$ cat config.mk
export PLATFORM = asap7
export DESIGN_NAME = mips_cpu_muldiv_unit_flat
export DESIGN_NICKNAME = d
export VERILOG_FILES = /design/src/rtl/mips_cpu_muldiv_unit_if.sv /design/src/rtl/mips_cpu_muldiv_unit.sv /design/src/flat_wrapper.sv
export SDC_FILE = /design/constraint.sdc
export NUM_CORES = 1
export LEC_CHECK = 0
export BUFFER_PORTS_ARGS = -buffer_cell BUFx2_ASAP7_75t_R
export CORE_MARGIN = 1
export CORE_UTILIZATION = 55
export CORNER = TC
export CTS_BUF_LIST = BUFx8_ASAP7_75t_R
export DETAILED_ROUTE_END_ITERATION = 8
export PLACE_DENSITY = 0.75
export SETUP_SLACK_MARGIN = 10.0
export SYNTH_ARGS = -nofsm -noshare
export SYNTH_HDL_FRONTEND = slang
export SYNTH_SLANG_ARGS = --single-unit
$ cat constraint.sdc
# times in ps, capacitances in fF
create_clock -name clk -period 1570 [get_ports clk]
set_clock_uncertainty 15 [all_clocks]
set_input_delay 314 -clock clk [delete_from_list [all_inputs] [get_ports clk]]
set_output_delay 314 -clock clk [all_outputs]
set_load 5 [all_outputs]
$ cat src/rtl/mips_cpu_muldiv_unit_if.sv
// ---------------------------------------------------------------------------
// mips_cpu_muldiv_unit_if
//
// Purpose: groups the request/response signals between the CPU core and the
// HI/LO multiply-divide unit.
//
// Signals:
//   start  core -> unit  request strobe, sampled while the unit is not busy
//   op     core -> unit  0=MULT 1=MULTU 2=DIV 3=DIVU 4=MTHI 5=MTLO 6/7=no-op
//   a      core -> unit  Rs operand (dividend / multiplicand / MTHI/MTLO data)
//   b      core -> unit  Rt operand (divisor / multiplier)
//   busy   unit -> core  arithmetic operation in flight
//   done   unit -> core  one-cycle pulse after HI/LO take a mul/div result
//   hi     unit -> core  HI register
//   lo     unit -> core  LO register
//
// Modports: master = CPU core side, slave = multiply-divide unit side.
// ---------------------------------------------------------------------------
interface mips_cpu_muldiv_unit_if #(
    parameter int WIDTH = 32
);
    logic             start;
    logic [2:0]       op;
    logic [WIDTH-1:0] a;
    logic [WIDTH-1:0] b;
    logic             busy;
    logic             done;
    logic [WIDTH-1:0] hi;
    logic [WIDTH-1:0] lo;

    modport master (
        output start, op, a, b,
        input  busy, done, hi, lo
    );

    modport slave (
        input  start, op, a, b,
        output busy, done, hi, lo
    );
endinterface

$ cat src/rtl/mips_cpu_muldiv_unit.sv
// ---------------------------------------------------------------------------
// mips_cpu_muldiv_unit
//
// Purpose: iterative HI/LO multiply-divide unit for the MIPS core. Owns the
// HI and LO registers and executes MULT/MULTU/DIV/DIVU one bit per cycle
// (shift-add multiply, restoring divide) followed by a single sign-fixup
// cycle. MTHI/MTLO write HI/LO directly while idle.
//
// Ports:
//   clk         clock, all state updates on the rising edge
//   reset       synchronous active-high reset, overrides clk_enable
//   clk_enable  when low, every register (including done) holds
//   bus         slave modport of mips_cpu_muldiv_unit_if
//                 (start/op/a/b in, busy/done/hi/lo out)
//
// Timing: start accepted at edge k -> busy after edges k..k+WIDTH,
// hi/lo updated and done=1 after edge k+WIDTH+1.
// ---------------------------------------------------------------------------
module mips_cpu_muldiv_unit #(
    parameter int WIDTH = 32
) (
    input  logic                  clk,
    input  logic                  reset,
    input  logic                  clk_enable,
    mips_cpu_muldiv_unit_if.slave bus
);

    localparam int CW = $clog2(WIDTH) + 1;

    typedef enum logic [1:0] {
        IDLE,
        MUL,
        DIV,
        FIXUP
    } state_t;

    typedef enum logic [2:0] {
        OP_MULT  = 3'd0,
        OP_MULTU = 3'd1,
        OP_DIV   = 3'd2,
        OP_DIVU  = 3'd3,
        OP_MTHI  = 3'd4,
        OP_MTLO  = 3'd5
    } op_t;

    state_t             state;
    logic [CW-1:0]      count;

    // Multiply datapath: acc holds {partial product upper half, remaining
    // multiplier bits}; each step adds the multiplicand into the upper half
    // and shifts the whole thing right by one.
    logic [2*WIDTH-1:0] acc;
    // Multiplicand for multiply, divisor for divide.
    logic [WIDTH-1:0]   operand;

    // Divide datapath: quo starts as the dividend and is shifted out MSB
    // first while quotient bits are shifted in at the bottom.
    logic [WIDTH-1:0]   rem;
    logic [WIDTH-1:0]   quo;

    logic               neg_q;
    logic               neg_r;
    logic               is_div;
    logic               div_zero;
    logic [WIDTH-1:0]   a_raw;

    logic               busy_r;
    logic               done_r;
    logic [WIDTH-1:0]   hi_r;
    logic [WIDTH-1:0]   lo_r;

    logic               signed_op;
    logic [WIDTH-1:0]   a_mag;
    logic [WIDTH-1:0]   b_mag;
    logic [WIDTH:0]     mul_sum;
    logic [WIDTH:0]     div_shift;
    logic [WIDTH:0]     div_diff;
    logic [2*WIDTH-1:0] prod_fixed;
    logic [WIDTH-1:0]   q_fixed;
    logic [WIDTH-1:0]   r_fixed;

    // Operand magnitudes for signed ops. The most-negative value negates to
    // itself, which is exactly its magnitude when read as unsigned.
    always_comb begin
        signed_op = (bus.op == OP_MULT) || (bus.op == OP_DIV);
        a_mag     = (signed_op && bus.a[WIDTH-1]) ? -bus.a : bus.a;
        b_mag     = (signed_op && bus.b[WIDTH-1]) ? -bus.b : bus.b;
    end

    // One shift-add step and one restoring-divide step. The top bit of
    // div_diff is the borrow: clear means the divisor fits.
    always_comb begin
        mul_sum   = {1'b0, acc[2*WIDTH-1:WIDTH]}
                  + (acc[0] ? {1'b0, operand} : {(WIDTH+1){1'b0}});
        div_shift = {rem, quo[WIDTH-1]};
        div_diff  = div_shift - {1'b0, operand};
    end

    // Sign correction applied in FIXUP: quotient truncates toward zero and
    // the remainder follows the dividend's sign.
    always_comb begin
        prod_fixed = neg_q ? -acc : acc;
        q_fixed    = neg_q ? -quo : quo;
        r_fixed    = neg_r ? -rem : rem;
    end

    // Main FSM. Reset aborts everything; with clk_enable low nothing moves,
    // so a stalled operation resumes exactly where it left off.
    always_ff @(posedge clk) begin
        if (reset) begin
            state    <= IDLE;
            count    <= '0;
            acc      <= '0;
            operand  <= '0;
            rem      <= '0;
            quo      <= '0;
            neg_q    <= 1'b0;
            neg_r    <= 1'b0;
            is_div   <= 1'b0;
            div_zero <= 1'b0;
            a_raw    <= '0;
            busy_r   <= 1'b0;
            done_r   <= 1'b0;
            hi_r     <= '0;
            lo_r     <= '0;
        end else if (clk_enable) begin
            case (state)
                IDLE: begin
                    done_r <= 1'b0;
                    if (bus.start) begin
                        case (bus.op)
                            OP_MULT, OP_MULTU: begin
                                acc     <= {{WIDTH{1'b0}}, b_mag};
                                operand <= a_mag;
                                neg_q   <= signed_op && (bus.a[WIDTH-1] ^ bus.b[WIDTH-1]);
                                neg_r   <= 1'b0;
                                is_div  <= 1'b0;
                                count   <= '0;
                                busy_r  <= 1'b1;
                                state   <= MUL;
                            end
                            OP_DIV, OP_DIVU: begin
                                rem      <= '0;
                                quo      <= a_mag;
                                operand  <= b_mag;
                                neg_q    <= signed_op && (bus.a[WIDTH-1] ^ bus.b[WIDTH-1]);
                                neg_r    <= signed_op && bus.a[WIDTH-1];
                                is_div   <= 1'b1;
                                div_zero <= (bus.b == '0);
                                a_raw    <= bus.a;
                                count    <= '0;
                                busy_r   <= 1'b1;
                                state    <= DIV;
                            end
                            OP_MTHI: hi_r <= bus.a;
                            OP_MTLO: lo_r <= bus.a;
                            default: ;
                        endcase
                    end
                end

                MUL: begin
                    acc   <= {mul_sum, acc[WIDTH-1:1]};
                    count <= count + CW'(1);
                    if (count == CW'(WIDTH - 1)) begin
                        state <= FIXUP;
                    end
                end

                DIV: begin
                    if (!div_diff[WIDTH]) begin
                        rem <= div_diff[WIDTH-1:0];
                        quo <= {quo[WIDTH-2:0], 1'b1};
                    end else begin
                        rem <= div_shift[WIDTH-1:0];
                        quo <= {quo[WIDTH-2:0], 1'b0};
                    end
                    count <= count + CW'(1);
                    if (count == CW'(WIDTH - 1)) begin
                        state <= FIXUP;
                    end
                end

                FIXUP: begin
                    // Divide by zero returns the untouched dividend in HI
                    // rather than the iterated remainder.
                    if (is_div) begin
                        if (div_zero) begin
                            hi_r <= a_raw;
                            lo_r <= '1;
                        end else begin
                            hi_r <= r_fixed;
                            lo_r <= q_fixed;
                        end
                    end else begin
                        hi_r <= prod_fixed[2*WIDTH-1:WIDTH];
                        lo_r <= prod_fixed[WIDTH-1:0];
                    end
                    count  <= '0;
                    done_r <= 1'b1;
                    busy_r <= 1'b0;
                    state  <= IDLE;
                end

                default: state <= IDLE;
            endcase
        end
    end

    assign bus.busy = busy_r;
    assign bus.done = done_r;
    assign bus.hi   = hi_r;
    assign bus.lo   = lo_r;

endmodule

$ cat src/flat_wrapper.sv
// flat-port wrapper written by rule: the top's interface ports become plain ports
module mips_cpu_muldiv_unit_flat 
#(
    parameter int WIDTH = 32
)
  (clk, reset, clk_enable, bus_start, bus_op, bus_a, bus_b, bus_busy, bus_done, bus_hi, bus_lo);
  mips_cpu_muldiv_unit_if #(.WIDTH(WIDTH)) bus_i ();
  input  logic clk;
  input  logic reset;
  input  logic clk_enable;
  input wire logic [$bits(bus_i.start)-1:0] bus_start;
  input wire logic [$bits(bus_i.op)-1:0] bus_op;
  input wire logic [$bits(bus_i.a)-1:0] bus_a;
  input wire logic [$bits(bus_i.b)-1:0] bus_b;
  output wire logic [$bits(bus_i.busy)-1:0] bus_busy;
  output wire logic [$bits(bus_i.done)-1:0] bus_done;
  output wire logic [$bits(bus_i.hi)-1:0] bus_hi;
  output wire logic [$bits(bus_i.lo)-1:0] bus_lo;
  assign bus_i.start = bus_start;
  assign bus_i.op = bus_op;
  assign bus_i.a = bus_a;
  assign bus_i.b = bus_b;
  assign bus_busy = bus_i.busy;
  assign bus_done = bus_i.done;
  assign bus_hi = bus_i.hi;
  assign bus_lo = bus_i.lo;
  mips_cpu_muldiv_unit #(.WIDTH(WIDTH)) u_core (.clk(clk), .reset(reset), .clk_enable(clk_enable), .bus(bus_i));
endmodule
Yosys cells after proc, flatten, opt, wreduce, memory -nomap -nowiden
Cells that the tools add are included.
Widths: inputs -> output; s select.
{"block": "classes", "n_addsub": 8, "eq_ne": 17, "mux": 41, "n_bitwise": 1, "n_reduce_logical": 26}
{"operator": "$mux 32", "count": 18}
{"operator": "$pmux 32 s2", "count": 5}
{"operator": "$mux 64", "count": 3}
{"operator": "$neg 32->32", "count": 4}
{"operator": "$pmux 64 s2", "count": 1}
{"operator": "$neg 64->64", "count": 1}
{"operator": "$reduce_and 4->1", "count": 9}
{"operator": "$add 32x33->33", "count": 1}
{"operator": "$sub 33x32->33", "count": 1}
{"operator": "$logic_not 32->1", "count": 1}
{"operator": "$pmux 6 s3", "count": 1}
{"operator": "$mux 6", "count": 2}
{"operator": "$ne 2x2->1 const B", "count": 6}
{"operator": "$pmux 1 s2", "count": 4}
{"operator": "$reduce_bool 2->1", "count": 4}
{"operator": "$add 6x1->6 const B", "count": 1}
{"operator": "$eq 3x2->1 const B", "count": 2}
{"operator": "$eq 3x3->1 const B", "count": 2}
{"operator": "$eq 6x5->1 const B", "count": 1}
{"operator": "$pmux 2 s3", "count": 1}
{"operator": "$reduce_or 2->1", "count": 3}
{"operator": "$eq 2x2->1 const B", "count": 2}
{"operator": "$mux 2", "count": 2}
{"operator": "$pmux 2 s2", "count": 1}
{"operator": "13 further kinds", "count": 17}
{"block": "totals", "register_bits": 270, "in_bits": 71, "out_inout_bits": 66, "wordCells": 108}

Depth between registers and ports, before layout
Gate-level depths: netlist of run 1.
{"block": "logic_depth", "word_depth": 7, "mapped_depth": 18, "depth_no_buf": 13}

Worst setup path after synthesis of run 1
OpenSTA, ideal clock, no wires.
{"block": "synth_path", "path_type": "input-to-reg", "startpoint": "input bus_a[4]", "endpoint": "register u_core.operand[31]", "setup_ps": 20.4, "t_arrival_ps": 670.3, "required_time_ps": 1534.6, "setup_slack_ps": 864.4, "stages": 10, "n_path_buf": 0, "path_cell_list": "OR5x1 -> OR4x1 -> OR5x1 -> OR2x2 -> OR4x1 -> OR3x1 -> AOI21x1 -> NAND2x1 -> OA211x2 -> AOI211x1"}
{"block": "synth_between", "elab_chain_cells": 3}
{"element": "start, declared", "line": "flat_wrapper.sv:13", "rtl": "input wire logic [$bits(bus_i.a)-1:0] bus_a;"}
{"element": "$neg 32->32", "line": "mips_cpu_muldiv_unit.sv:86", "rtl": "a_mag = (signed_op && bus.a[WIDTH-1]) ? -bus.a : bus.a;"}
{"element": "$mux 32", "line": "mips_cpu_muldiv_unit.sv:86"}
{"element": "$pmux 32 s2", "line": "mips_cpu_muldiv_unit.sv:131", "rtl": "case (bus.op)"}
{"element": "end signal, assigned", "line": "mips_cpu_muldiv_unit.sv:134", "rtl": "operand <= a_mag;"}
{"element": "end signal, assigned", "line": "mips_cpu_muldiv_unit.sv:145", "rtl": "operand <= b_mag;"}
{"element": "end, declared", "line": "mips_cpu_muldiv_unit.sv:54", "rtl": "logic [WIDTH-1:0] operand;"}
Every way passes these cells.
A chain may end at the register's enable or synchronous reset.

Worst setup path after layout of run 1
{"block": "layout_path", "startpoint": "register u_core.acc[0]", "endpoint": "register u_core.acc[51]"}
{"block": "layout_between", "elab_chain_cells": 3}
{"element": "start, declared", "line": "mips_cpu_muldiv_unit.sv:52", "rtl": "logic [2*WIDTH-1:0] acc;"}
{"element": "start signal, assigned", "line": "mips_cpu_muldiv_unit.sv:133", "rtl": "acc <= {{WIDTH{1'b0}}, b_mag};"}
{"element": "start signal, assigned", "line": "mips_cpu_muldiv_unit.sv:163", "rtl": "acc <= {mul_sum, acc[WIDTH-1:1]};"}
{"element": "$mux 32", "line": "mips_cpu_muldiv_unit.sv:94", "rtl": "+ (acc[0] ? {1'b0, operand} : {(WIDTH+1){1'b0}});"}
{"element": "$add 32x33->33", "line": "mips_cpu_muldiv_unit.sv:94"}
{"element": "$pmux 64 s2", "line": "mips_cpu_muldiv_unit.sv:127", "rtl": "case (state)"}
Every way passes these cells.

==> results of run 1 <==
power groups by stage:
stage	combinational, mW	clock (mW)	sequential [mW]
final	0.158	0.188	0.230
after global routing	0.162	0.194	0.230
after CTS	0.155	0.186	0.230
after detailed placement	0.155	0	0.236
after global placement	0.153	0	0.236
after floorplan	0.138	0	0.229
placed cells by master, fill, tap and decap left out, drive strengths merged, types with 5 or more instances in the layout:
cell    instances
AND2          164
AND3          129
AND4           48
AND5           20
AO21          218
AO22           13
AO221          88
AO32           56
AOI21          56
AOI211         61
BUF           205
DFFHQN        270
INV           242
MAJ            45
NAND2         152
NAND3          23
NOR2           89
OA21          126
OA211         147
OA22           10
OA31            7
OA33            5
OAI21          56
OAI22          19
OR2            78
OR3           108
OR4            45
OR5            14
XNOR2         264
XOR2           38
critical path: stages (launching register included):
cell and delay (ps):
DFFHQNx3 121, INVx1 108, AND3x1 56, FAx1 38, OR2x2 35, MAJx2 28, OA21x2 29, OA211x2 39
OA31x2 33, OA21x2 31, OR3x1 29, OA211x2 37, XNOR2x2 29, AO32x1 24
state kept, by name, indices dropped and copies added (netlist names):
signal,count
u_core.acc,64
u_core.a_raw,32
u_core.bus.hi,32
u_core.bus.lo,32
u_core.operand,32
u_core.quo,32
u_core.rem,32
u_core.count,6
u_core.state,2
u_core.bus.busy,1
u_core.bus.done,1
u_core.div_zero,1
u_core.is_div,1
u_core.neg_q,1
u_core.neg_r,1
cells by family after synthesis:
family	share of synthesized area (%)
DFF	22.9
buffers and inverters	8.02
AOI/OAI and AO/OA	29.8
and+or+nand+nor	23.4
xor gates and xnor gates	14.1
adders and majority gates	1.84
Yosys cell counts:
library cell    n
BUFx2         240
AO22x1         13
XOR2x2         38
OA211x2       147
NAND2x1       152
AO33x2          1
OA33x2          5
OR4x1          45
OAI22x1        19
BUFx3           2
AOI22x1         3
OR3x1         108
AOI221x1        1
OR2x2          78
NOR2x1         89
XNOR2x2       264
AND3x1        129
AOI211x1       61
AO222x2         1
FAx1            2
AND5x1         20
AO221x1        88
AND4x1         48
DFFHQNx1      270
AO211x2         1
AOI21x1        56
OAI21x1        56
OA31x2          7
INVx1         226
AO21x1        218
NAND3x1        23
AND2x2        164
MAJx2          45
AO32x1         56
OA22x2         10
OA21x2        126
AO31x2          3
OR5x1          14
NOR3x1          1
layer usage:
metal  GRT usage (%)  part of all wire (%)
M2              37.0                    34
M7                 0                     0
M4              6.47                    18
M5              2.90                   2.6
M3              29.8                    46
M6                 0                 0.020
stage by stage:
| stage | utilization, % | worst slack (ps) | total power [mW] |
|---|---|---|---|
| floorplan | - | 864 | 0.367 |
| global placement | 55.4 | 818 | 0.389 |
| detailed placement | 55.4 | 819 | 0.391 |
| CTS | 56.9 | 891 | 0.572 |
| global route | 56.9 | 866 | 0.586 |
| finish | 56.9 | 877 | 0.576 |
worst paths after layout:
check                   startpoint          endpoint  slack, ps  cells past startpoint
setup / recovery     u_core.acc[0]    u_core.acc[51]        877                     13
hold / removal    u_core.bus.hi[4]  u_core.bus.hi[4]         41                      1
setup reg to reg     u_core.acc[0]    u_core.acc[51]        877                     13
hold reg to reg   u_core.bus.hi[4]  u_core.bus.hi[4]         41                      1
cell type report:
cell class	instances	area (µm²)	share of cell area, %
multi-input combinational	2092	237	67.3
sequential	270	78.8	22.4
timing repair buffer	157	11.8	3.36
inverter	226	9.91	2.81
clock buffer	48	8.40	2.38
tap	184	5.37	1.52
clock inverter	16	0.889	0.252
==> summary.md, run 1 <==
| Metric | Value |
|---|---|
| Outcome | complete, no violations |
| Iteration-0 DRC Markers | 791 |
| Drt total wl | a little under 10 mm |
| Ports | roughly 140 |
| Setup tns final | 0 ps |
| Max-cap check violation count | 0 |
| M3 WL | roughly 4.5 mm |
| Top-area cell type share of the netlist area | a little under a quarter |
| Core area | around 620 µm² |
| GRT Resource Usage Total | between 10% and 20% |
| Yosys cell types | 39 |
| Ant diodes | 0 |
| Share of cells above drive strength 1 | about 40% |
| # DRC | 0 |
| Hold crit path type | flop to flop |
| Critical Path RT | ~1600 ps |
| Number of synthesis warnings | 1 |
| IO Port Bufs | approximately 140 |
| Pwr/cell area | 1630 mW/mm² |
| Via count | about 28000 |
| Clk sinks | 270 |
| Switch Pwr | ~180 µW |
| Routability cong. | roughly 0.65 |
| Post-CTS Setup Bufs | 0 |
| Total CTS buffers | 36 |
| Avg Cell Area, Syn | about 0.12 µm² |
| Fmax | roughly 1.4 GHz |
| Mapped Cells | approximately 2800 |
| Syn Nets | 2903 |
| Clock power share | roughly 33% |
| Fin. Hold Viols | 0 |
| Placed cell count | between 2000 and 3000 |
| WS Path Type | flop to flop |
| Hold_ws | roughly 41 ps |
| Critical Path AT | around 750 ps |
| Final Max Slew Viols | 0 |
| Worst-Skew Late Latency | between 80 and 90 ps |
| # setup viols final | 0 |
| Synth area leaders | DFFHQNx1, XNOR2x2, AO21x1 |
| Number of cells upsized or downsized after cts | 0 |
| Endpoint class of the critical path | flop |
| H-tree Lvls | 2 |
| CP Launch Type | flop |
| CTS tree | built |
| FILL cells | between 3000 and 4000 |
| Final ANT Viol Nets | 0 |
| WL M2 | roughly 3.4 mm |
| Die ar. | roughly 730 µm² |
| Total congestion overflow | 0 |
| Clock root cell | BUFx8 |
| Sw frac | about a third |
| Final cell count without fillers | around 3000 |
| Post-Syn Area | approximately 340 µm² |
| Placement Cell Area | around 340 µm² |
| Routed length per instance | 3.30 µm |
| TritonRoute pass-1 iters | 4 |
| Cell internal pwr | 394 µW |
| Cts hold-fix bufs | 0 |
| FF+latch count, synth | 270 |
| Final nets | about 2900 |
| Initial core utilization | between 50% and 60% |
| Area delta synth->final | 2.60% |
| Max_slew headroom | between 10% and 20% |
| Period Utilization, post-route | between 40% and 50% |
| Die Y-Extent | about 27 µm |
| Clock Tree Buf Depth | 3 |
| Reg power frac | between 40% and 50% |
| M4 wire length | approximately 1.7 mm |
| Register area share after synthesis | about 23% |
| CP max FO | between 40 and 50 |
| Die Wd | roughly 27 µm |
| Peak VDD IR | about 0.00067 V |
| Number of global-route vias before repair | 23592 |
| Standard-cell rows | 92 |
| LEAKAGE | approximately 360 nW |
| Gate power share | 27.4% |
| Dominant cell type by area after synthesis | DFFHQNx1 |
| Clk slew on worst S/H paths | between 15 and 20 ps |
| Vias/cell | roughly 9.4 |
| First-pass GRT wire length | about 14 mm |
| Largest net degree at the start of global routing | 88 |
| RSZ-0062 raised after global routing | false |
| Finished Cell Area | 353 µm² |
| Detailed placement HPWL | roughly 7.4 mm |
| Worst Tran Pin Value | 266 ps |
| Post-layout minimum cycle time | 693 ps |
(Power assumes the default switching activity.)
==> inputs of run 2 (changes only) <==
Clock period 1570 ps to 670 ps, I/O delays scaled along.
==> run 2 against run 1 <==
  * Critical path type unchanged
  * Via count is 0.98% higher
  * Largest cell class unchanged
  * Clock-buffer cell count down 2
  * Core utilization up 0.30 points
  * Clock power is 130% higher
  * Non-clock buffer count grew 18
  * Wire length grew 1.1%
  * First-iteration DRC count grew 2.4%
  * Highest routed layer is now M7
==> summary.md, run 2 (synthesized netlist as in run 1, its figures left out) <==
| Metric | Value |
|---|---|
| Peak VDD IR | between 0.001 and 0.0015 V |
| RSZ-0062 raised after global routing | false |
| Critical Path RT | approximately 730 ps |
| Post-layout minimum cycle time | around 560 ps |
| FILL cells | between 3000 and 4000 |
| Routed length per instance | 3.32 µm |
| Global Route M3 Usage | 29.8% |
| Drt total wl | about 10 mm |
| Vias/cell | approximately 9.4 |
| Pwr/cell area | between 3000 and 4000 mW/mm² |
| Hold crit path type | flop to flop |
| Total power | approximately 1.3 mW |
| Via count | ~28000 |
| Ports | approximately 140 |
| Ant diodes | 0 |
| Largest net degree at the start of global routing | around 140 |
| Most common cell after layout, fill and taps aside | DFFHQNx1 |
| Worst-Skew Late Latency | 86 ps |
| CP endpoint | u_core.rem[18] |
| Total congestion overflow | 0 |
| Fin. Hold Viols | 0 |
| Biggest register | u_core.acc |
| Max reg flops | 64 |
| Final Max Slew Viols | 0 |
| # setup viols final | 0 |
| Outcome | complete, no violations |
| GR peak layer | M2 |
| Critical Path AT | approximately 630 ps |
| Iteration-0 DRC Markers | 810 |
| Placed cell count | slightly below 3000 |
| GRT Resource Usage Total | 15.7% |
| Cts hold-fix bufs | 0 |
| Total CTS buffers | 36 |
| CTS tree | built |
| Max-cap check violation count | 0 |
| Global routing usage on M4 | under 10% |
| Post-CTS Setup Bufs | 0 |
| Number of global-route vias before repair | 23752 |
| Final nets | 2874 |
| Setup tns final | 0 ps |
| CP startpoint | u_core.operand[0] |
| Number of cells upsized or downsized after cts | 0 |
| First-pass GRT wire length | between 10 and 15 mm |
| Core area | just over 600 µm² |
| Area delta synth->final | 3.14% |
| Placement Cell Area | between 300 and 400 µm² |
| Die Y-Extent | approximately 27 µm |
| Clk sinks | 270 |
| Finished Cell Area | roughly 350 µm² |
| IO Port Bufs | roughly 140 |
| Clock Tree Buf Depth | 3 |
| Die Wd | between 20 and 30 µm |
| M2 usage | 37.3% |
| CP Launch Type | flop |
| RR Startpoint | u_core.operand[0] |
| Commonest non-fill, non-tap cells in the layout | DFFHQNx1, XNOR2x2, INVx1 |
| Period Utilization, post-route | ~84% |
| Detailed placement HPWL | roughly 7.6 mm |
| WS Path Type | flop to flop |
| CP max FO | 26 |
| Standard-cell rows | 92 |
| Clk slew on worst S/H paths | around 16 ps |
| H-tree Lvls | 2 |
| # DRC | 0 |
| Clock root cell | BUFx8 |
| FF-to-FF End | u_core.rem[18] |
| Final ANT Viol Nets | 0 |
| Reg2reg path depth | 12 |
| Fmax | between 1.5 and 2 GHz |
| Share of cells above drive strength 1 | 39.6% |
| Reg2Reg Setup Slack | ~110 ps |
| Die ar. | between 700 and 800 µm² |
| TritonRoute pass-1 iters | 5 |
| LEAKAGE | around 360 nW |
| Initial core utilization | around 55% |
| Max_slew headroom | about 26% |
| Final cell count without fillers | between 3000 and 4000 |
| Worst Tran Pin Value | 237 ps |
| Endpoint class of the critical path | flop |
| Hold path cells | 1 |
| Routability cong. | 0.631 |
run 2: changes by cell type in the layout (fill, tap and decap cells not counted):
cell / change
BUFx10: +2
BUFx24: +1
BUFx3: +12
BUFx6f: +3
BUFx8: -2
INVx1: +6
INVx2: -6
INVx4: +1
INVx6: -1
run 2: layout make-up:
cell class	instances	area [µm²]	area share, %
well taps	184	5.37	1.51
clock inverters	16	0.773	0.218
flip-flops and latches	270	78.8	22.2
inverters	226	9.91	2.80
repair buffers	175	14.2	4.00
multi-input cells	2092	237	67.0
clock buffers	46	8.05	2.27
run 2: worst min-delay path by stage:
stage | startpoint | to | slack (ps)
6_report | u_core.bus.hi[4] | u_core.bus.hi[4] | 41
5_1_grt | u_core.bus.hi[2] | u_core.bus.hi[2] | 41
4_1_cts | u_core.bus.hi[4] | u_core.bus.hi[4] | 39
3_5_place_dp | u_core.bus.hi[4] | u_core.bus.hi[4] | 39
3_3_place_gp | u_core.bus.hi[4] | u_core.bus.hi[4] | 39
2_1_floorplan | u_core.bus.hi[4] | u_core.bus.hi[4] | 35
run 2: power breakdown:
part / switching (mW) / internal, mW
clock network: 0.189 / 0.236
logic: 0.203 / 0.172
registers: 0.0297 / 0.506
total: 0.421 / 0.915
run 2: per-layer routing:
metal / up-vias / routed length (µm)
M4: 252 / 1680
M6: 2 / 10
M2: 15462 / 3410
M3: 2684 / 4590
M1: 10023 / -
M7: - / 6
M5: 4 / 289
run 2: critical path, stage by stage (launching register included):
cell and delay (ps):
DFFHQNx1 67, INVx1 23, AND2x2 27, FAx1 32, MAJx2 35, AND5x1 45
OR4x1 27, AO21x1 38, AO211x2 42, XNOR2x2 72, AND5x1 58, XNOR2x2 36
AO32x1 30
run 2: stage by stage:
step | hold WS [ps] | util (%) | setup slack [ps]
6_report | 40.7 | 57.2 | 106
5_1_grt | 41.0 | 57.2 | 93.0
4_1_cts | 39.5 | 57.1 | 111
3_5_place_dp | 39.3 | 55.7 | 92.0
3_3_place_gp | 38.6 | 55.7 | 97.9
2_1_floorplan | 35.2 | - | 14.6
==> inputs of run 3 (changes only) <==
Clock period 670 ps to 540 ps, I/O delays scaled along.
==> run 3 against run 2 <==
  * Worst setup slack worse by 100 ps
  * Core utilization is 0.76 points higher
  * Sequential power is 23% higher
  * Global-route usage is 0.37 points higher
  * Design area is 1.3% higher
  * Fmax is 5.2% higher
  * Via count is 0.76% higher
  * Critical path depth stayed put
  * Largest power group unchanged
==> summary.md, run 3 (synthesized netlist as in run 1, its figures left out) <==
| Metric | Value |
|---|---|
| FILL cells | approximately 3200 |
| Clk slew on worst S/H paths | ~15 ps |
| Drt total wl | just over 10 mm |
| RSZ-0062 raised after global routing | false |
| Pwr/cell area | roughly 4700 mW/mm² |
| Number of cells upsized or downsized after cts | 0 |
| Worst-Skew Late Latency | around 89 ps |
| Detailed placement HPWL | 7.80 mm |
| Critical Path AT | 594 ps |
| Final setup margin | 3.37 ps |
| Critical Path RT | 598 ps |
| TritonRoute pass-1 iters | 5 |
| WS Path Type | flop to flop |
| Period Utilization, post-route | a little under 100% |
| CTS tree | built |
| Number of global-route vias before repair | 24214 |
| Finished Cell Area | 359 µm² |
| Routability cong. | around 0.64 |
| Placement Cell Area | 350 µm² |
| Finished Core Util | 57.9% |
| Standard-cell rows | just over 90 |
| Core area | 620 µm² |
| Peak VDD IR | 0.00181 V |
| Reg2Reg Setup Slack | between 3 and 4 ps |
| Biggest register | u_core.acc |
| Commonest non-fill, non-tap cells in the layout | DFFHQNx1, XNOR2x2, INVx1 |
| Outcome | complete, no violations |
| Worst slack at placement | about 14 ps |
| GR peak layer | M2 |
| Ports | about 140 |
| Hold crit path type | flop to flop |
| Final Max Slew Viols | 0 |
| Worst Tran Pin Value | ~320 ps |
| H-tree Lvls | 2 |
| Cts hold-fix bufs | 0 |
| # DRC | 0 |
| Clock root cell | BUFx8 |
| Global routing usage on M4 | between 6 and 7% |
| M2 usage | between 30% and 40% |
| Total power | roughly 1.7 mW |
| Largest net degree at the start of global routing | 75 |
| CP Launch Type | flop |
| Clk sinks | 270 |
| Routed length per instance | around 3.3 µm |
| Ant diodes | 0 |
| M4 wire length | approximately 1.8 mm |
| Post-layout minimum cycle time | approximately 540 ps |
| Post-CTS Setup Bufs | 0 |
| Via count | roughly 29000 |
| First-pass GRT wire length | about 15 mm |
| Fmax | 1.86 GHz |
| Die Y-Extent | about 27 µm |
| Die ar. | 729 µm² |
| Max reg flops | 64 |
| Area delta synth->final | 4.51% |
| Total CTS buffers | 37 |
| Max-cap check violation count | 0 |
| IO Port Bufs | 136 |
| M3 WL | ~4.7 mm |
| Initial core utilization | between 50% and 60% |
| Share of cells above drive strength 1 | 40.8% |
| Iteration-0 DRC Markers | around 940 |
| GRT Resource Usage Total | ~16% |
| Fin. Hold Viols | 0 |
| Most common cell after layout, fill and taps aside | DFFHQNx1 |
| Final ANT Viol Nets | 0 |
| # setup viols final | 0 |
| Total congestion overflow | 0 |
| Max_slew headroom | ~1.4% |
| Clock Tree Buf Depth | 3 |
| WL M2 | about 3.4 mm |
| Global Route M3 Usage | 31.3% |
| CP max FO | 65 |
| Die Wd | between 20 and 30 µm |
| LEAKAGE | about 370 nW |
| Final nets | 2925 |
| Vias/cell | 9.36 |
| Endpoint class of the critical path | flop |
-- run 3: cell count changes in the layout (fill, tap and decap cells not counted) --
cell / change
INVx6: +1
INVx1: -4
BUFx24: -1
BUFx3: +44
BUFx6f: +9
NOR2x2: +1
BUFx8: +1
INVx2: +4
NOR2x1: -1
BUFx10: -2
-- run 3: final cells by class --
class,instances,area [µm²],share of cell area (%)
multi-input combinational,2092,237,66.1
sequential,270,78.8,21.9
timing repair buffer,225,18.5,5.15
inverter,226,9.91,2.76
clock buffer,47,8.22,2.29
tap,184,5.37,1.49
clock inverter,17,0.948,0.264
-- run 3: stage by stage --
| step | cells | hold WS [ps] | TNS (ps) |
|---|---|---|---|
| after CTS | 3061 | 38.2 | 0 |
| after floorplan | 2830 | 35.2 | -28.9 |
| after global placement | 2997 | 38.2 | 0 |
| after global routing | 3061 | 37.4 | 0 |
| after detailed placement | 2997 | 39.0 | 0 |
| final | 3061 | 39.9 | 0 |
-- run 3: final timing paths --
check                   start          endpoint  cells after the start
max             u_core.acc[0]    u_core.acc[61]                     12
min          u_core.bus.hi[5]  u_core.bus.hi[5]                      1
max reg2reg     u_core.acc[0]    u_core.acc[61]                     12
min reg2reg  u_core.bus.hi[5]  u_core.bus.hi[5]                      1
-- run 3: critical path: stages, from the launching register on --
cell      delay [ps]
DFFHQNx3          71
BUFx6f            37
BUFx6f            40
NOR2x1            30
XNOR2x2           42
AND2x2            23
NAND3x1           22
OA22x2            28
OA21x2            30
OA31x2            37
XNOR2x2           38
OAI22x1           13
AND2x2            24
-- run 3: metal layers --
metal | vias to the layer above | share of wire, %
M2 | 15460 | 33
M6 | 0 | 0.039
M4 | 240 | 18
M3 | 2812 | 47
M7 | - | 0
M5 | 6 | 2.6
M1 | 10126 | -
-- run 3: where the power goes --
part           internal (mW)  total, mW  leakage (nW)  switching, mW
clock                  0.301      0.540          12.0          0.239
combinational          0.220      0.482           297          0.261
sequential             0.628      0.659          59.7         0.0312
total                   1.15       1.68           369          0.532
